## src/rtl/ecc_73_pkg.sv

```systemverilog
// Shared constants for the 73-bit SECDED write encoder and read decoder.
// Column masks map each data bit to its Hamming codeword position.
package ecc_73_pkg;

    localparam int DATA_WIDTH   = 73;
    localparam int PARITY_WIDTH = 8;
    localparam int CNT_WIDTH    = 8;
    localparam int HAM_BITS     = 7;

    typedef logic [HAM_BITS-1:0][DATA_WIDTH-1:0] col_masks_t;

    // Data bit k sits at the k-th non-power-of-two position, starting at 3.
    function automatic col_masks_t build_masks();
        col_masks_t m;
        int pos;
        m   = '0;
        pos = 1;
        for (int k = 0; k < DATA_WIDTH; k++) begin
            while ((pos & (pos - 1)) == 0) pos++;
            for (int i = 0; i < HAM_BITS; i++) begin
                if (pos[i]) m[i][k] = 1'b1;
            end
            pos++;
        end
        return m;
    endfunction

    localparam col_masks_t COL_MASKS = build_masks();

    localparam logic [PARITY_WIDTH-1:0] POISON_MASK = 8'h03;

    localparam logic [DATA_WIDTH-1:0] INJ_SBIT_MASK = 73'h1;
    localparam logic [DATA_WIDTH-1:0] INJ_DBIT_MASK = 73'h3;

endpackage

```

## src/rtl/ecc_73_enc.sv

```systemverilog
// Combinational SECDED parity generator for one 73-bit word.
// Seven Hamming bits plus an overall parity bit on top.
module ecc_73_enc
    import ecc_73_pkg::*;
(
    input  logic [DATA_WIDTH-1:0]   data,
    output logic [PARITY_WIDTH-1:0] parity
);

    logic [HAM_BITS-1:0] ham;

    always_comb begin
        ham = '0;
        for (int i = 0; i < HAM_BITS; i++) begin
            ham[i] = ^(data & COL_MASKS[i]);
        end
    end

    assign parity = {(^data) ^ (^ham), ham};

endmodule

```

## src/rtl/ecc_73_enc_fault_detc.sv

```systemverilog
// Write-side SECDED encoder with duplicated parity generation,
// mismatch poisoning/counting and one-shot error injection.
module ecc_73_enc_fault_detc
    import ecc_73_pkg::*;
(
    input  logic                    clk,
    input  logic                    rst,
    input  logic                    ecc_fault_detc_en,
    input  logic                    bypass,
    input  logic                    in_valid,
    output logic                    in_ready,
    input  logic [DATA_WIDTH-1:0]   data_in,
    output logic                    out_valid,
    input  logic                    out_ready,
    output logic [DATA_WIDTH-1:0]   data_out,
    output logic [PARITY_WIDTH-1:0] parity_out,
    output logic                    ecc_fault,
    output logic                    ecc_fault_sticky,
    output logic [CNT_WIDTH-1:0]    fault_cnt,
    input  logic                    fault_clr,
    input  logic                    inj_sbit,
    input  logic                    inj_dbit
);

    logic [PARITY_WIDTH-1:0] par0;
    logic [PARITY_WIDTH-1:0] par1;
    logic [DATA_WIDTH-1:0]   inj_mask;
    logic                    accept;
    logic                    fault_now;
    logic                    consume;
    logic                    arm_s;
    logic                    arm_d;

    // Two copies must survive synthesis so a single upset is observable.
    (* keep *) ecc_73_enc u0 (.data(data_in), .parity(par0));
    (* keep *) ecc_73_enc u1 (.data(data_in), .parity(par1));

    assign in_ready  = ~out_valid | out_ready;
    assign accept    = in_valid & in_ready;
    assign fault_now = ecc_fault_detc_en & ~bypass & (par0 != par1);
    assign consume   = accept & ~bypass;

    always_comb begin
        inj_mask = '0;
        if (!bypass) begin
            if (arm_d)      inj_mask = INJ_DBIT_MASK;
            else if (arm_s) inj_mask = INJ_SBIT_MASK;
        end
    end

    always_ff @(posedge clk) begin
        if (rst) begin
            out_valid  <= 1'b0;
            data_out   <= '0;
            parity_out <= '0;
            ecc_fault  <= 1'b0;
        end else if (accept) begin
            out_valid  <= 1'b1;
            data_out   <= data_in ^ inj_mask;
            parity_out <= bypass ? '0
                        : par0 ^ (fault_now ? POISON_MASK : '0);
            ecc_fault  <= fault_now;
        end else if (out_ready) begin
            out_valid  <= 1'b0;
            ecc_fault  <= 1'b0;
        end
    end

    // A pulse on the consuming cycle re-arms for the following beat.
    always_ff @(posedge clk) begin
        if (rst) begin
            arm_s <= 1'b0;
            arm_d <= 1'b0;
        end else begin
            arm_s <= inj_sbit | (arm_s & ~consume);
            arm_d <= inj_dbit | (arm_d & ~consume);
        end
    end

    always_ff @(posedge clk) begin
        if (rst) begin
            ecc_fault_sticky <= 1'b0;
            fault_cnt        <= '0;
        end else if (fault_clr) begin
            ecc_fault_sticky <= accept & fault_now;
            fault_cnt        <= (accept & fault_now) ? CNT_WIDTH'(1) : '0;
        end else if (accept & fault_now) begin
            ecc_fault_sticky <= 1'b1;
            if (fault_cnt != '1) fault_cnt <= fault_cnt + CNT_WIDTH'(1);
        end
    end

endmodule

```

## config.mk

```make
export PLATFORM = asap7
export DESIGN_NAME = ecc_73_enc_fault_detc
export DESIGN_NICKNAME = d
export VERILOG_FILES = /design/src/rtl/ecc_73_pkg.sv /design/src/rtl/ecc_73_enc.sv /design/src/rtl/ecc_73_enc_fault_detc.sv
export SDC_FILE = /design/constraint.sdc
export NUM_CORES = 1
export LEC_CHECK = 0
export BUFFER_PORTS_ARGS = -buffer_cell BUFx2_ASAP7_75t_R
export CELL_PAD_IN_SITES_DETAIL_PLACEMENT = 1
export CELL_PAD_IN_SITES_GLOBAL_PLACEMENT = 1
export CORE_UTILIZATION = 40
export CORNER = TC
export CTS_CLUSTER_SIZE = 20
export DETAILED_ROUTE_END_ITERATION = 12
export MAX_ROUTING_LAYER = M5
export PLACE_DENSITY_LB_ADDON = 0.1
export SETUP_SLACK_MARGIN = 40.0
export SLEW_MARGIN = 20
export SYNTH_ARGS = -nofsm -noshare
export SYNTH_HDL_FRONTEND = slang
export SYNTH_SLANG_ARGS = --single-unit
```

## constraint.sdc

```tcl
# times in ps, capacitances in fF
create_clock -name clk -period 400 [get_ports clk]
set_clock_uncertainty 20 [all_clocks]
set_input_delay 80 -clock clk [delete_from_list [all_inputs] [get_ports clk]]
set_output_delay 80 -clock clk [all_outputs]
set_load 1 [all_outputs]
```

## asap7_excerpts/config.mk

```make
# From asap7/config.mk (excerpt)
# The design's config.mk overrides what is set with ?=.
export DONT_USE_CELLS          = *x1p*_ASAP7* *xp*_ASAP7*
export DONT_USE_CELLS          += SDF* ICG*
export PLACE_DENSITY ?= 0.60
export MIN_ROUTING_LAYER       ?= M2
export MIN_CLK_ROUTING_LAYER   ?= M4
export MAX_ROUTING_LAYER       ?= M7
```

## asap7_excerpts/tech.lef

```lef
# From asap7/lef/asap7_tech_1x_201209.lef (excerpt)
LAYER M2
  TYPE ROUTING ;
  DIRECTION HORIZONTAL ;
  WIDTH 0.018 ;
  PITCH 0.045 0.036 ;
END M2
LAYER M3
  TYPE ROUTING ;
  DIRECTION VERTICAL ;
  PITCH 0.036 ;
  WIDTH 0.018 ;
END M3
LAYER M4
  TYPE ROUTING ;
  DIRECTION HORIZONTAL ;
  PITCH 0.048 ;
  WIDTH 0.024 ;
END M4
LAYER M5
  TYPE ROUTING ;
  DIRECTION VERTICAL ;
  PITCH 0.048 ;
  WIDTH 0.024 ;
END M5
LAYER M6
  TYPE ROUTING ;
  DIRECTION HORIZONTAL ;
  PITCH 0.064 ;
  WIDTH 0.032 ;
END M6
LAYER M7
  TYPE ROUTING ;
  DIRECTION VERTICAL ;
  PITCH 0.064 ;
  WIDTH 0.032 ;
  TYPE ROUTING ;
  DIRECTION VERTICAL ;
END M7
# From asap7/lef/asap7sc7p5t_28_R_1x_220121a.lef (excerpt)
SITE asap7sc7p5t
  CLASS CORE ;
  SIZE 0.054 BY 0.270 ;
END asap7sc7p5t
```

## asap7_excerpts/setRC.tcl

```tcl
# From asap7/setRC.tcl (excerpt)
# kohm/um and fF/um, for estimates until the routed wires are extracted.
set_layer_rc -layer M2 -resistance 4.62311E-02 -capacitance 1.84542E-01
set_layer_rc -layer M3 -resistance 3.63251E-02 -capacitance 1.53955E-01
set_layer_rc -layer M4 -resistance 2.03083E-02 -capacitance 1.89434E-01
set_layer_rc -layer M5 -resistance 1.93005E-02 -capacitance 1.71593E-01
set_layer_rc -layer M6 -resistance 1.18619E-02 -capacitance 1.76146E-01
set_layer_rc -layer M7 -resistance 1.25311E-02 -capacitance 1.47030E-01
set_wire_rc -signal -resistance 3.23151E-02 -capacitance 1.73323E-01
set_wire_rc -clock -resistance 5.13971E-02 -capacitance 1.44549E-01
```

## asap7_excerpts/cells.lib

```liberty
/* An excerpt, not the whole library; the values are those that the flow read. Cells: for some kinds
   of gate, the type with the most instances after synthesis of the first run. Some cells of the
   worst setup path after layout of the first run are included. Delay tables are given for some arcs
   of that path, cut to the rows and columns near its slews and loads. Of an arc's conditions, only
   those that set its delay on the path are kept. Further tables are examples, with their first few
   index points only. All files have the units and conditions of the first. Everything else is left
   out. */
/* asap7/lib/NLDM/asap7sc7p5t_INVBUF_RVT_TT_nldm_220122.lib.gz */
library (asap7sc7p5t_INVBUF_RVT_TT_nldm_211120) {
  delay_model : table_lookup;
  capacitive_load_unit (1,ff);
  leakage_power_unit : "1pW";
  time_unit : "1ps";
  voltage_unit : "1V";
  nom_temperature : 25;
  nom_voltage : 0.7;
  operating_conditions (PVT_0P7V_25C) {
    process : 1;
    temperature : 25;
    voltage : 0.7;
  }
  lu_table_template (delay_template_7x7_x1) {
    variable_1 : input_net_transition;
    variable_2 : total_output_net_capacitance;
  }
  cell (BUFx2_ASAP7_75t_R) {
    area : 0.0729;
    pin (Y) {
      direction : output;
      function : "A";
      max_capacitance : 92.16;
      timing () {
        related_pin : "A";
        timing_sense : positive_unate;
        timing_type : combinational;
        cell_fall (delay_template_7x7_x1) {
          index_1 ("5, 10");
          index_2 ("1.44, 2.88, 5.76");
          values ( \
            "18.469, 21.5177, 26.7805", \
            "20.1543, 23.2247, 28.4881" \
          );
        }
      }
    }
    pin (A) {
      direction : input;
      capacitance : 0.534279;
      rise_capacitance : 0.534279;
      fall_capacitance : 0.53423;
    }
  }
  cell (INVx1_ASAP7_75t_R) {
    area : 0.04374;
    leakage_power () {
      value : 51.1588;
    }
    pin (Y) {
      direction : output;
      function : "!A";
      max_capacitance : 46.08;
    }
    pin (A) {
      direction : input;
      capacitance : 0.619928;
      rise_capacitance : 0.619928;
      fall_capacitance : 0.619647;
    }
  }
}
/* asap7/lib/NLDM/asap7sc7p5t_OA_RVT_TT_nldm_211120.lib.gz */
library (asap7sc7p5t_OA_RVT_TT_nldm_211120) {
  lu_table_template (delay_template_7x7_x1) {
    variable_1 : input_net_transition;
    variable_2 : total_output_net_capacitance;
  }
  cell (OA211x2_ASAP7_75t_R) {
    area : 0.11664;
    leakage_power () {
      value : 158.446;
    }
    pin (Y) {
      direction : output;
      function : "(A1 * B * C) + (A2 * B * C)";
      max_capacitance : 92.16;
    }
    pin (A1) {
      direction : input;
      capacitance : 0.488092;
      rise_capacitance : 0.483123;
      fall_capacitance : 0.488092;
    }
    pin (A2) {
      direction : input;
      capacitance : 0.516908;
      rise_capacitance : 0.516651;
      fall_capacitance : 0.516908;
    }
    pin (B) {
      direction : input;
      capacitance : 0.393812;
      rise_capacitance : 0.393812;
      fall_capacitance : 0.387549;
    }
    pin (C) {
      direction : input;
      capacitance : 0.404454;
      rise_capacitance : 0.404454;
      fall_capacitance : 0.395856;
    }
  }
  cell (OAI21x1_ASAP7_75t_R) {
    area : 0.11664;
    pin (Y) {
      direction : output;
      function : "(!A1 * !A2) + (!B)";
      max_capacitance : 46.08;
      timing () {
        related_pin : "A2";
        timing_sense : negative_unate;
        timing_type : combinational;
        cell_rise (delay_template_7x7_x1) {
          index_1 ("10, 20");
          index_2 ("0.72, 1.44");
          values ( \
            "11.6909, 14.5349", \
            "14.1583, 17.2087" \
          );
        }
      }
    }
    pin (A1) {
      direction : input;
      capacitance : 1.1124;
      rise_capacitance : 1.1124;
      fall_capacitance : 1.09705;
    }
    pin (A2) {
      direction : input;
      capacitance : 0.952497;
      rise_capacitance : 0.952497;
      fall_capacitance : 0.952422;
    }
    pin (B) {
      direction : input;
      capacitance : 1.25069;
      rise_capacitance : 1.24855;
      fall_capacitance : 1.25069;
    }
  }
}
/* asap7/lib/NLDM/asap7sc7p5t_SEQ_RVT_TT_nldm_220123.lib */
library (asap7sc7p5t_SEQ_RVT_TT_nldm_220123) {
  power_lut_template (passive_power_template_7x1) {
    variable_1 : input_transition_time;
  }
  cell (DFFHQNx1_ASAP7_75t_R) {
    area : 0.2916;
    leakage_power () {
      value : 229.737;
    }
    pin (QN) {
      direction : output;
      function : "IQN";
      max_capacitance : 46.08;
    }
    pin (CLK) {
      direction : input;
      capacitance : 0.474736;
      rise_capacitance : 0.474467;
      fall_capacitance : 0.474736;
      internal_power () {
        when : "(!D * !QN)";
        fall_power (passive_power_template_7x1) {
          index_1 ("5, 10, 20");
          values ( \
            "0.573837, 0.570405, 0.564506" \
          );
        }
      }
    }
    pin (D) {
      direction : input;
      capacitance : 0.558822;
      rise_capacitance : 0.558822;
      fall_capacitance : 0.555706;
    }
    ff (IQN,IQNN) {
      clocked_on : "CLK";
      next_state : "!D";
    }
  }
}
/* asap7/lib/NLDM/asap7sc7p5t_SIMPLE_RVT_TT_nldm_211120.lib.gz */
library (asap7sc7p5t_SIMPLE_RVT_TT_nldm_211120) {
  lu_table_template (delay_template_7x7_x1) {
    variable_1 : input_net_transition;
    variable_2 : total_output_net_capacitance;
  }
  power_lut_template (power_template_7x7_x1) {
    variable_1 : input_transition_time;
    variable_2 : total_output_net_capacitance;
  }
  cell (XNOR2x1_ASAP7_75t_R) {
    area : 0.17496;
    pin (Y) {
      direction : output;
      function : "(A * B) + (!A * !B)";
      max_capacitance : 46.08;
      timing () {
        related_pin : "B";
        timing_sense : positive_unate;
        timing_type : combinational;
        when : "A";
        cell_fall (delay_template_7x7_x1) {
          index_1 ("10, 20, 40");
          index_2 ("0.72, 1.44, 2.88");
          values ( \
            "19.1761, 21.5968, 26.0556", \
            "22.696, 25.1206, 29.5674", \
            "28.4958, 30.9651, 35.5032" \
          );
        }
      }
    }
    pin (A) {
      direction : input;
      capacitance : 1.51956;
      rise_capacitance : 1.48636;
      fall_capacitance : 1.51956;
    }
    pin (B) {
      direction : input;
      capacitance : 1.51635;
      rise_capacitance : 1.50544;
      fall_capacitance : 1.51635;
    }
  }
  cell (XNOR2x2_ASAP7_75t_R) {
    area : 0.16038;
    leakage_power () {
      value : 236.537;
    }
    pin (Y) {
      direction : output;
      function : "(A * B) + (!A * !B)";
      max_capacitance : 92.16;
      timing () {
        related_pin : "A";
        timing_sense : negative_unate;
        timing_type : combinational;
        when : "!B";
        cell_fall (delay_template_7x7_x1) {
          index_1 ("5, 10, 20");
          index_2 ("1.44, 2.88");
          values ( \
            "33.7579, 37.3899", \
            "35.4331, 39.0641", \
            "38.5392, 42.1549" \
          );
        }
      }
      internal_power () {
        related_pin : "B";
        when : "!A";
        rise_power (power_template_7x7_x1) {
          index_1 ("5, 10, 20");
          index_2 ("1.44, 2.88, 5.76");
          values ( \
            "0.489691, 0.497529, 0.505231", \
            "0.485732, 0.493245, 0.500665", \
            "0.479902, 0.487415, 0.495257" \
          );
        }
      }
    }
    pin (A) {
      direction : input;
      capacitance : 0.972655;
      rise_capacitance : 0.968393;
      fall_capacitance : 0.972655;
    }
    pin (B) {
      direction : input;
      capacitance : 0.940348;
      rise_capacitance : 0.940348;
      fall_capacitance : 0.83577;
    }
  }
  cell (XOR2x1_ASAP7_75t_R) {
    area : 0.17496;
    pin (Y) {
      direction : output;
      function : "(A * !B) + (!A * B)";
      max_capacitance : 46.08;
      timing () {
        related_pin : "A";
        timing_sense : positive_unate;
        timing_type : combinational;
        when : "!B";
        cell_fall (delay_template_7x7_x1) {
          index_1 ("5, 10, 20, 40, 80");
          index_2 ("1.44, 2.88");
          values ( \
            "24.7863, 28.1198", \
            "26.0569, 29.4054", \
            "28.6239, 31.9587", \
            "33.2903, 36.6917", \
            "40.2698, 43.8331" \
          );
        }
      }
    }
    pin (A) {
      direction : input;
      capacitance : 1.519;
      rise_capacitance : 1.519;
      fall_capacitance : 1.50278;
    }
    pin (B) {
      direction : input;
      capacitance : 1.52258;
      rise_capacitance : 1.52258;
      fall_capacitance : 1.4808;
    }
  }
  cell (XOR2x2_ASAP7_75t_R) {
    area : 0.16038;
    pin (Y) {
      direction : output;
      function : "(A * !B) + (!A * B)";
      max_capacitance : 92.16;
      timing () {
        related_pin : "B";
        timing_sense : negative_unate;
        timing_type : combinational;
        when : "A";
        cell_rise (delay_template_7x7_x1) {
          index_1 ("20, 40, 80");
          index_2 ("1.44, 2.88, 5.76");
          values ( \
            "37.7394, 41.5295, 48.0387", \
            "43.6157, 47.4716, 53.9766", \
            "52.0016, 55.7896, 62.2897" \
          );
        }
      }
    }
    pin (A) {
      direction : input;
      capacitance : 0.920837;
      rise_capacitance : 0.839147;
      fall_capacitance : 0.920837;
    }
    pin (B) {
      direction : input;
      capacitance : 0.972031;
      rise_capacitance : 0.972031;
      fall_capacitance : 0.964337;
    }
  }
}
```

Word-level counts from Yosys, hierarchy flattened
Index checks and enable logic that the tools add are counted.
{ "word_totals": {"reg_bits": 84, "in_bits": 82} }
{ "classes": {"muxes": 6, "bitwise_logic": 12, "n_reduce_logical": 10} }
{ "op_table": {"columns": ["op", "n"], "rows": [
  ["$reduce_xor 73->1", 8],
  ["$xor 73x73->73", 1],
  ["$mux 8", 1],
  ["$reduce_xor 7->1", 1],
  ["$and 1x1->1", 4],
  ["$mux 2", 2],
  ["$mux 1", 3],
  ["$not 1->1", 3],
  ["$or 1x1->1", 3],
  ["$reduce_bool 2->1", 1],
  ["$xor 1x1->1", 1]
]} }

Longest topological paths before layout
Gate-level depths: netlist of the first run.
{ "depth": {"word_depth": 7, "ltp_mapped": 10} }

Hierarchy
From an unflattened synthesis of the first run, not the netlist that was laid out.
{ "hier_totals": {"hier_cells": 751, "hier_area_um2": 106.930} }
{ "by_module_without_submodules": {"columns": ["mod", "instances", "cells_each", "area_per_inst_um2"], "rows": [
  ["ecc_73_enc_fault_detc", 1, 457, 58.582],
  ["ecc_73_enc", 2, 147, 24.174]
]} }

Worst setup path after synthesis of the first run
No wires, ideal clock.
{ "synth_path": {"path_kind": "input to register", "start": "in data_in[43]", "end": "reg parity_out[7]", "arrival_ps": 342.1, "required_time_ps": 359.3, "setup_slack_ps": 17.2, "path_stages": 9, "n_path_buf": 0, "path_cell_list": "XNOR2x2 > XNOR2x2 > XNOR2x1 > XNOR2x1 > XNOR2x2 > XOR2x2 > XNOR2x2 > XNOR2x1 > OAI21x1"} }
{ "synth_via": {"elab_chain_cells": 4, "elab_cells_between_ends": 7, "cone_classes": "mux: 1; bitwise: 1; reduce/logical: 5"} }
{ "synth_rtl": {"columns": ["item", "line_no", "source"], "rows": [
  ["from (decl)", "ecc_73_enc_fault_detc.sv:12", "input logic [DATA_WIDTH-1:0] data_in,"],
  ["$reduce_xor 73->1", "ecc_73_enc.sv:15", "ham[i] = ^(data & COL_MASKS[i]);"],
  ["$reduce_xor 7->1", "ecc_73_enc.sv:19", "assign parity = {(^data) ^ (^ham), ham};"],
  ["$xor 1x1->1 *", "ecc_73_enc.sv:19", null],
  ["$mux 8 *", "ecc_73_enc_fault_detc.sv:60", "parity_out <= bypass ? '0"],
  ["to (signal assigned)", "ecc_73_enc_fault_detc.sv:60", null],
  ["to (decl)", "ecc_73_enc_fault_detc.sv:16", "output logic [PARITY_WIDTH-1:0] parity_out,"]
]} }
Every way passes the cells marked *; elsewhere a longest branch is shown, timed or not.
A chain may end at the register's enable or synchronous reset.

Worst setup path after layout of the first run
{ "layout_path": {"start": "in data_in[45]", "end": "reg parity_out[7]"} }
Same word-level chain as after synthesis.

Use of the excerpt's cells after synthesis of the first run
{ "synth_cells_by_type": {"columns": ["cell", "n", "total_area_um2"], "rows": [
  ["XNOR2x2", 103, 16.519],
  ["DFFHQNx1", 84, 24.494],
  ["INVx1", 84, 3.674],
  ["OA211x2", 75, 8.748],
  ["XNOR2x1", 38, 6.648],
  ["BUFx2", 37, 2.697],
  ["XOR2x2", 15, 2.406],
  ["OAI21x1", 3, 0.350],
  ["XOR2x1", 2, 0.350],
  ["types not in the excerpt (10)", 102, 9.040],
  ["all cells", 543, 74.927]
]} }

Cell delays on the worst setup path of the routed design of the first run
With extracted wires. A load is pins plus wire; the timer also models wire resistance, so a delay can differ from the table's value at that load.
{ "layout_path_start": {"path_kind": "input to register", "input_arrival_ps": 80.0} }
{ "layout_arcs": {"columns": ["cell", "arc", "edges", "input_wire_delay_ps", "input_transition_ps", "load_fF", "arc_delay_ps", "out_arrival_ps"], "rows": [
  ["BUFx2", "A->Y", "fall->fall", 0.0, 0.1, 4.12, 21.3, 101.4],
  ["XOR2x2", "B->Y", "fall->rise", 1.8, 20.7, 1.02, 36.8, 140.0],
  ["XNOR2x2", "A->Y", "rise->fall", 0.1, 10.8, 1.55, 35.9, 176.0],
  ["XNOR2x1", "B->Y", "fall->fall", 0.1, 12.3, 2.87, 26.7, 202.8],
  ["XNOR2x1", "B->Y", "fall->fall", 0.3, 24.4, 1.56, 26.7, 229.9],
  ["XNOR2x1", "B->Y", "fall->fall", 0.1, 18.7, 2.64, 28.2, 258.1],
  ["XOR2x1", "A->Y", "fall->fall", 0.4, 23.9, 1.62, 29.9, 288.5],
  ["XNOR2x1", "B->Y", "fall->fall", 0.1, 20.3, 1.65, 25.8, 314.4],
  ["XOR2x1", "A->Y", "fall->fall", 0.2, 17.9, 1.56, 28.4, 342.9],
  ["XNOR2x1", "B->Y", "fall->fall", 0.1, 17.0, 1.08, 22.8, 365.7],
  ["OAI21x1", "A2->Y", "fall->rise", 0.1, 14.4, 0.69, 12.6, 378.5]
]} }
{ "layout_path_end": {"arrival_ps": 378.5, "required_time_ps": 430.7, "setup_slack_ps": 52.2} }

==> metrics.txt, run 1 <==
outcome=completed; final hold viol count=0; largest area contributor in the netlist=DFFHQNx1; Synth Warn #=1; Yosys top cell area share=32.7%; buffer depth of the longest clock path=2; CTS root buffer=BUFx4; Slew Viols, Final=0; Req. time, crit path=431 ps; Global Route M3 Usage=17.8%; Peak Freq=2880 MHz; CTS tree=built; synthesized cell area=74.9 sq um; number of nets in the layout=807; routability congestion estimate=0.559; Ant. Diodes=0; number of global-route vias before repair=5220; latest clock arrival within the worst-skew pair=64 ps; DR vias=5035; clk sinks=84; Max IR drop VDD=0.00534 V; max-cap violations=0; die area=246 sq um; pre-CTS WS=-19.5 ps; Rows=50; Hold Path Class=in2reg; busiest layer in global routing=M2; Setup Fix Bufs, Post-CTS=0; drt drc=0; CTS Hold Bufs=0; CP arrival=379 ps; Final WS setup=52.2 ps; crit path capture type=flip-flop; Worst Path Class, Setup=in2reg; core area=184 sq um; Worst setup SP type=primary input; Syn Area/Cell=0.138 sq um; Setup TNS Final=0 ps; slew margin rel.=65.7%; First-pass DRT Iterations=4; Setup Viol. Count Final=0; M2 usage=19.2%; worst slew pin tran=110 ps; crit path time final=348 ps; Post-Synthesis Cells=543; Port Buffer Count=162; io pins=175; First DRT Iteration DRCs=58; Resize count post-CTS=0; dpl hpwl=1410 microns; Final ANT Viol Nets=0; final WL=1770 microns; Pwr Density=11100 nW/um^2; die height=15.7 microns; largest net degree at the start of global routing=80; DP Area=90.7 sq um; Yosys reg bits=84; worst hold margin=17.0 ps; Num CTS Buffers=9; post-DR vias/cell=6.07; RSZ-0062 raised after global routing=no; Syn-to-layout area delta=24.1%; Die X=15.7 microns; Synth cell types=19; crit share post-route=86.9%; drt wl/cell=2.13 microns; first-pass GRT wire length=2720 microns; Max FO, Critical Path=3; grt total ovfl=0; share of layout cells above drive strength 1=67.0%; initial core utilization=40.8%; H-tree depth=3; register area share after synthesis=32.7%; gr usage total=11.5%; M4 Use GR=2.97%; LEAKAGE=78.2 nW; post-layout util=50.6%; fin area=93.0 sq um; Clock transition at path regs=26 ps; Synth area leaders=DFFHQNx1 33%, XNOR2x2 22%, OA211x2 12%, XNOR2x1 8.9%, OR2x2 8.3%
## cells in the final DEF (no fill, tap or decap), drive strengths merged
master,n
DFFHQN,84
XNOR2,141
AO21,3
BUF,214
AND2,1
OA211,75
AOI21,1
TIELO,10
OAI21,3
INV,85
OA21,7
OR2,72
NOR2,8
NAND2,2
OR3,7
XOR2,17
## power by group
group | leakage [nW] | switching (mW) | internal, mW | total, mW
logic | 56.2 | 0.218 | 0.333 | 0.551
registers | 19.0 | 0.00811 | 0.278 | 0.286
clock network | 2.99 | 0.0887 | 0.105 | 0.194
total | 78.2 | 0.314 | 0.716 | 1.03
## cell type report
type	instances	area (sq um)
clock buffer	15	2.17
clock inverter	1	0.0729
fill	1300	90.7
inverter	84	3.69
multi-input combinational	337	44.0
sequential	84	24.5
tap	100	2.92
tie	10	0.437
timing repair buffer	199	15.2
## per-stage QoR
| step | power (mW) | cells |
|---|---|---|
| 6_report | 1.03 | 830 |
| 5_1_grt | 1.07 | 830 |
| 4_1_cts | 1.04 | 830 |
| 3_5_place_dp | 0.852 | 814 |
| 3_3_place_gp | 0.848 | 814 |
| 2_1_floorplan | 0.744 | 552 |
## metal layers
metal | wire length (microns) | vias to the layer above
M1 | - | 1974
M2 | 713 | 2706
M3 | 832 | 259
M4 | 122 | 96
M5 | 100 | 0
M6 | 0 | 0
M7 | 0 | -
## critical path, stage by stage
cell     delay (ps)
BUFx2            21
XOR2x2           37
XNOR2x2          36
XNOR2x1          27
XNOR2x1          27
XNOR2x1          28
XOR2x1           30
XNOR2x1          26
XOR2x1           28
XNOR2x1          23
OAI21x1          13
## registers in the layout, indices dropped and copies added, names as in the netlist
register    count
arm_s           1
parity_out      8
arm_d           1
data_out       73
out_valid       1
## final timing paths
path,start,end,slack (ps),cells past startpoint
worst min register to register,parity_out[7],parity_out[7],45,2
worst min-delay path,inj_dbit,arm_d,17,2
worst max-delay path,data_in[45],parity_out[7],52,11
worst max register to register,out_valid,data_out[0],117,5
## synth_stat cells, drive strengths merged
cell type    n
XNOR2      141
DFFHQN      84
INV         84
OA211       75
OR2         72
BUF         37
XOR2        17
NOR2         8
OA21         7
OR3          7
AO21         3
OAI21        3
NAND2        2
AND2         1
AOI21        1
TIELO        1
## logic make-up after synthesis
family,Yosys count,share of synthesized area (%)
XOR/XNOR,158,34.6
buffers and inverters,121,8.50
AND/OR/NAND/NOR,90,10.5
AO/OA/AOI/OAI,89,13.6
flip-flops,84,32.7
other,1,0.0584
No activity file was read; power rests on OpenSTA's default activity.
==> run 2, diff against run 1 <==
--- a/config.mk
+++ b/config.mk
@@ -18,4 +18,6 @@
 export SLEW_MARGIN = 20
 export SYNTH_ARGS = -nofsm -noshare
 export SYNTH_HDL_FRONTEND = slang
+export SYNTH_HIERARCHICAL = 1
+export SYNTH_MINIMUM_KEEP_SIZE = 0
 export SYNTH_SLANG_ARGS = --single-unit
==> metrics.txt, run 2 <==
largest net degree at the start of global routing=84 (+5.0%); largest register by flop count=data_out; CTS Hold Bufs=0 (unchanged); Max IR drop VDD=0.0125 V (+130%); sw power=637 uW (+100%); critical path, cell by cell=BUFx12f, XOR2x2, XNOR2x2, XNOR2x2, XNOR2x1, XNOR2x1, XNOR2x2, XNOR2x1, XNOR2x1, XOR2x1, XNOR2x2, AND4x2, BUFx6f, AO21x1, BUFx3, OAI21x1, OA211x2; register area share after synthesis=25.6% (-7.1 points); slew margin rel.=54.4% (-11 points); Worst path slowest cell=XNOR2x2; M4 wire length=130 microns (+6.6%); routability congestion estimate=0.591 (+5.7%); Port Buffer Count=174 (+7.4%); top-count cell post-synth=XNOR2x2; Syn-to-layout area delta=24.5%; dpl hpwl=1970 microns (+40%); Synth Warn #=34 (+33); max-cap violations=0 (unchanged); LEAKAGE=114 nW (+46%); Num CTS Buffers=9 (unchanged); Die X=18.4 microns (+17%); core area=264 sq um (+44%); Yosys top cell area share=29.4% (-3.3 points); latest clock arrival within the worst-skew pair=68 ps (+4 ps); Layout fillers=1794 (+38%); synthesized cell area=107 sq um (+43%); crit path time final=498 ps (+151 ps); first-pass GRT wire length=3750 microns (+38%); Clock transition at path regs=30 ps (+4 ps); gr usage total=11.3% (-0.19 points); Worst Path Class, Setup=in2reg; DR vias=6937 (+38%); ys async rst share=0% (unchanged); failing checks=negative setup slack; syn nets=833; number of global-route vias before repair=7080 (+36%); Synth cell types=26 (+7); CTS root buffer=BUFx4; die height=18.4 microns (+17%); R2R cell count=5 (unchanged); number of nets in the layout=1073 (+33%); M2 Routed Length=977 microns (+37%); most frequent cells in the layout=196 x XNOR2x2, 135 x BUFx2, 97 x INVx1; io pins=175 (unchanged); initial core utilization=40.5% (-0.31 points); drt drc=0 (unchanged); Max FO, Critical Path=3 (unchanged); Final WS setup=-98.4 ps (-151 ps); CP arrival=541 ps (+163 ps); clk sinks=94 (+12%); commonest non-fill, non-tap cell in the layout=XNOR2x2; post-DR vias/cell=6.22 (+2.5%); First DRT Iteration DRCs=26 (-55%); buffer depth of the longest clock path=2 (unchanged); final WL=2400 microns (+36%); Slew Viols, Final=0 (unchanged); Req. time, crit path=443 ps (+12 ps); sw frac=32.8% (+2.3 points); Post-Synthesis Cells=751 (+38%); grt total ovfl=0 (unchanged); max FFs per register=73 (unchanged); outcome=complete, but fails checks; sequential share of power=16.3% (-11 points); pre-CTS WS=-196 ps (-176 ps); crit path capture type=flip-flop; Setup Viol. Count Final=13 (+13); Syn Area/Cell=0.142 sq um (+3.2%); Ant. Diodes=0 (unchanged); largest stage delay on the critical path=40 ps (+3 ps); ys flop type=DFFHQNx1; Hold Path Class=in2reg; Seq. cell area=27.4 sq um (+12%); First-pass DRT Iterations=4 (unchanged); share of layout cells above drive strength 1=67.9% (+0.89 points); Yosys reg bits=94 (+12%); Worst Hold Depth=2 (unchanged); Peak Freq=2010 MHz (-30%); M3 wire length=1180 microns (+42%); drt wl/cell=2.15 microns (+0.83%); Pwr Density=14600 nW/um^2 (+31%); worst slew pin tran=146 ps (+36.0 ps); H-tree depth=3 (unchanged); Synth top cells by count=196 x XNOR2x2, 98 x INVx1, 94 x DFFHQNx1, 77 x OA211x2, 76 x XNOR2x1; crit share post-route=125% (+38 points); Rows=60 (+20%); area of the multi-input gates=73.0 sq um (+66%); Final ANT Viol Nets=0 (unchanged); Top Registers=data_out (73), fault_cnt (8), parity_out (8); final hold viol count=0 (unchanged); Worst setup SP type=primary input; largest area contributor in the netlist=XNOR2x2; highest metal used=M5; Combinational Power Share=73.2% (+20 points); CTS tree=built; worst hold margin=7.82 ps (-9.22 ps); Synth area leaders=XNOR2x2 29%, DFFHQNx1 26%, XNOR2x1 12%, OA211x2 8.4%, OR2x2 6.1%; Clk pwr share=10.5% (-8.3 points); Int Pwr=1.30 mW (+82%); RSZ-0062 raised after global routing=yes; die area=337 sq um (+37%)
-- run 2: changes by cell type after synthesis, moves of 4 or more --
cell      delta
XNOR2x2     +93
XNOR2x1     +38
INVx1       +14
AND3x1      +12
XOR2x2      +11
DFFHQNx1    +10
BUFx2        -8
AOI21x1      +7
AND2x2       +6
NOR2x1       -5
OA21x2       +4
XOR2x1       +4
-- run 2: cells by family after synthesis --
family	Yosys count	share of synthesized area, %
XOR/XNOR	304	46.7
buffers and inverters	128	6.07
AND/OR/NAND/NOR	117	9.75
AO/OA/AOI/OAI	108	11.8
flip-flops	94	25.6
-- run 2: power by group through the flow --
| stage | combinational, mW | clock (mW) | sequential (mW) |
|---|---|---|---|
| 6_report | 1.42 | 0.204 | 0.316 |
| 5_1_grt | 1.48 | 0.215 | 0.317 |
| 4_1_cts | 1.43 | 0.207 | 0.316 |
| 3_5_place_dp | 1.36 | 0 | 0.328 |
| 3_3_place_gp | 1.35 | 0 | 0.328 |
| 2_1_floorplan | 1.02 | 0 | 0.327 |
-- run 2: final timing paths --
path	start	to	slack, ps
min	rst	ecc_fault	8
min reg2reg	fault_cnt[7]	fault_cnt[7]	36
max	data_in[37]	parity_out[1]	-98
max reg2reg	fault_cnt[0]	fault_cnt[5]	114
-- run 2: per-stage QoR --
| stage | area, sq um | util (%) | cells | power [mW] | setup TNS [ps] |
|---|---|---|---|---|---|
| after global routing | 133 | 50.4 | 1116 | 2.01 | -1036 |
| after floorplan | 107 | - | 751 | 1.35 | -1580 |
| after detailed placement | 128 | 48.4 | 1092 | 1.69 | -2277 |
| after global placement | 128 | 48.4 | 1092 | 1.68 | -2219 |
| after CTS | 132 | 50.1 | 1114 | 1.95 | -957 |
| final | 133 | 50.4 | 1116 | 1.94 | -971 |
-- run 2: cell type report --
class | count | area share [%]
flip-flops and latches | 94 | 20.6
clock buffers | 13 | 1.41
inverters | 98 | 3.23
multi-input cells | 529 | 54.9
well taps | 120 | 2.63
clock inverters | 3 | 0.263
repair buffers | 259 | 17.0
-- run 2: layer usage --
metal,vias to the layer above,track usage (%)
M6,0,-
M5,0,2.66
M3,286,17.8
M7,-,-
M4,117,2.55
M2,3818,19.2
M1,2716,-
-- run 2: worst max-delay path: cells and delay by family --
family	cells	cell delay, ps
AND/OR/NAND/NOR	1	36
buffers and inverters	3	56
XOR/XNOR	10	298
AO/OA/AOI/OAI	3	68
-- run 2: what timing repair did --
action	CTS	global route
setup endpoints to repair	13	13
setup buffers	6	2
gates resized for setup	70	13
pin swaps	52	22
==> run 3, diff against run 2 <==
--- a/config.mk
+++ b/config.mk
@@ -10,6 +10,7 @@
 export CELL_PAD_IN_SITES_GLOBAL_PLACEMENT = 1
 export CORE_UTILIZATION = 40
 export CORNER = TC
+export CTS_BUF_LIST = BUFx8_ASAP7_75t_R
 export CTS_CLUSTER_SIZE = 20
 export DETAILED_ROUTE_END_ITERATION = 12
 export MAX_ROUTING_LAYER = M5
==> metrics.txt, run 3 (synthesis gave the netlist of run 2 again) <==
DP Area=128 sq um (unchanged); M2 Routed Length=987 microns (+1.0%); worst slew pin tran=150 ps (+4.15 ps); sw power=644 uW (+1.1%); First DRT Iteration DRCs=46 (+77%); worst path bufs/invs=3 (unchanged); drt wl/cell=2.17 microns (+1.0%); share of layout cells above drive strength 1=67.9% (unchanged); Num CTS Buffers=9 (unchanged); largest stage delay on the critical path=40 ps (about the same); M3 wire length=1200 microns (+1.4%); Worst path slowest cell=XNOR2x2; Layout fillers=1786 (-0.45%); Worst Hold Depth=2 (unchanged); largest register by flop count=data_out; Tot Pwr=1.96 mW (+0.84%); Peak Freq=1960 MHz (-2.5%); CP arrival=542 ps (about the same); final std cells w/o fill=1116 (unchanged); Seq. cell area=27.4 sq um (unchanged); crit path time final=511 ps (+13.0 ps); commonest non-fill, non-tap cell in the layout=XNOR2x2; failing checks=negative setup slack; Combinational Power Share=73.4% (+0.2 points); Top Registers=data_out (73), fault_cnt (8), parity_out (8); R2R cell count=5 (unchanged); Worst setup SP type=primary input; gr usage total=11.3% (+0.032 points); Clock transition at path regs=19 ps (-11 ps); delay-heaviest family, CP=XOR/XNOR gates; DR vias=6934 (-0.043%); Port Buffer Count=174 (unchanged); dpl hpwl=1970 microns (unchanged); Pwr Density=14600 nW/um^2 (+0.49%); FF-to-FF setup slack=112 ps (-2 ps); number of global-route vias before repair=7051 (-0.41%); max FFs per register=73 (unchanged); final hold viol count=0 (unchanged); max-cap violations=0 (unchanged); Final ANT Viol Nets=0 (unchanged); Max IR drop VDD=0.0128 V (+2.5%); Setup TNS Final=-1130 ps (-159 ps); latest clock arrival within the worst-skew pair=56 ps (-11 ps); crit path capture type=flip-flop; Hold EP=ecc_fault; Rows=60 (unchanged); crit share post-route=128% (+3.2 points); Reg2Reg Launch Point=fault_cnt[0]; Die X=18.4 microns (unchanged); most frequent cells in the layout=196 x XNOR2x2, 132 x BUFx2, 97 x INVx1; CTS tree=built; RSZ-0062 raised after global routing=yes; H-tree depth=3 (unchanged); slew margin rel.=53.1% (-1.3 points); largest net degree at the start of global routing=84 (unchanged); CTS Hold Bufs=0 (unchanged); io pins=175 (unchanged); drt drc=0 (unchanged); grt total ovfl=0 (unchanged); first-pass GRT wire length=3750 microns (about the same); Req. time, crit path=431 ps (-12 ps); initial core utilization=40.5% (unchanged); Ant. Diodes=0 (unchanged); Final WS setup=-111 ps (-13.0 ps); CTS root buffer=BUFx8; fin area=134 sq um (+0.35%); buffer depth of the longest clock path=2 (unchanged); core area=264 sq um (unchanged); clk sinks=94 (unchanged); post-layout util=50.6% (+0.18 points); Max FO, Critical Path=3 (unchanged); final WL=2420 microns (+1.0%); post-DR vias/cell=6.21 (about the same); reg-to-reg endpoint=fault_cnt[4]; HP Start=rst; outcome=complete, but fails checks; LEAKAGE=115 nW (+0.67%); Int Pwr=1.31 mW (+0.72%); sequential share of power=16.2% (about the same); Clk pwr share=10.4% (about the same); Hold Path Class=in2reg; Setup Viol. Count Final=13 (unchanged); M4 wire length=123 microns (-5.4%); placed insts=1092 (unchanged); Worst Path Class, Setup=in2reg; die height=18.4 microns (unchanged); First-pass DRT Iterations=4 (unchanged); routability congestion estimate=0.591 (unchanged); area of the multi-input gates=73.0 sq um (unchanged); number of nets in the layout=1073 (unchanged); sw frac=32.9% (+0.083 points); critical path, cell by cell=BUFx12f, XOR2x2, XNOR2x2, XNOR2x2, XNOR2x1, XNOR2x1, XNOR2x2, XNOR2x1, XNOR2x1, XOR2x1, XNOR2x2, AND4x2, BUFx6f, AO21x1, BUFx3, OAI21x1, OA211x2; Syn-to-layout area delta=25.0%; Slew Viols, Final=0 (unchanged); die area=337 sq um (unchanged)
[run 3: how the worst max path moves through the flow]
| stage | startpoint | end | slack, ps | cells after the start |
|---|---|---|---|---|
| floorplan | data_in[39] | fault_cnt[6] | -145 | 15 |
| global placement | data_in[39] | fault_cnt[4] | -191 | 15 |
| detailed placement | data_in[39] | fault_cnt[4] | -196 | 15 |
| CTS | data_in[37] | parity_out[1] | -111 | 17 |
| global route | data_in[72] | parity_out[0] | -119 | 17 |
| finish | data_in[37] | parity_out[1] | -111 | 17 |
[run 3: power by group through the flow]
stage | clock, mW | sequential [mW] | combinational [mW]
global route | 0.215 | 0.318 | 1.50
global placement | 0 | 0.328 | 1.35
detailed placement | 0 | 0.328 | 1.36
finish | 0.204 | 0.317 | 1.44
floorplan | 0 | 0.327 | 1.02
CTS | 0.208 | 0.317 | 1.43
[run 3: cell type report]
type | count | area share (%)
flip-flops and latches | 94 | 20.5
repair buffers | 259 | 17.3
well taps | 120 | 2.62
clock inverters | 6 | 0.415
clock buffers | 10 | 1.31
multi-input cells | 529 | 54.7
inverters | 98 | 3.22
[run 3: repair_timing]
action / in CTS / in global routing
setup buffers: 5 / 3
gates resized for setup: 65 / 28
setup endpoints to repair: 13 / 14
pin swaps: 50 / 17
hold endpoints to repair: 0 / 0
[run 3: through the flow]
step	hold slack [ps]	setup slack, ps
after floorplan	34.1	-145
after global placement	35.8	-191
after detailed placement	37.6	-196
after CTS	20.2	-111
after global routing	20.0	-119
final	22.4	-111
[run 3: layer usage]
layer	GRT usage, %	share of wire, %	vias to the layer above
M1	-	-	2722
M2	19.2	41	3815
M3	17.8	49	282
M4	2.27	5.1	115
M5	3.05	4.7	0
M6	-	0	0
M7	-	0	-
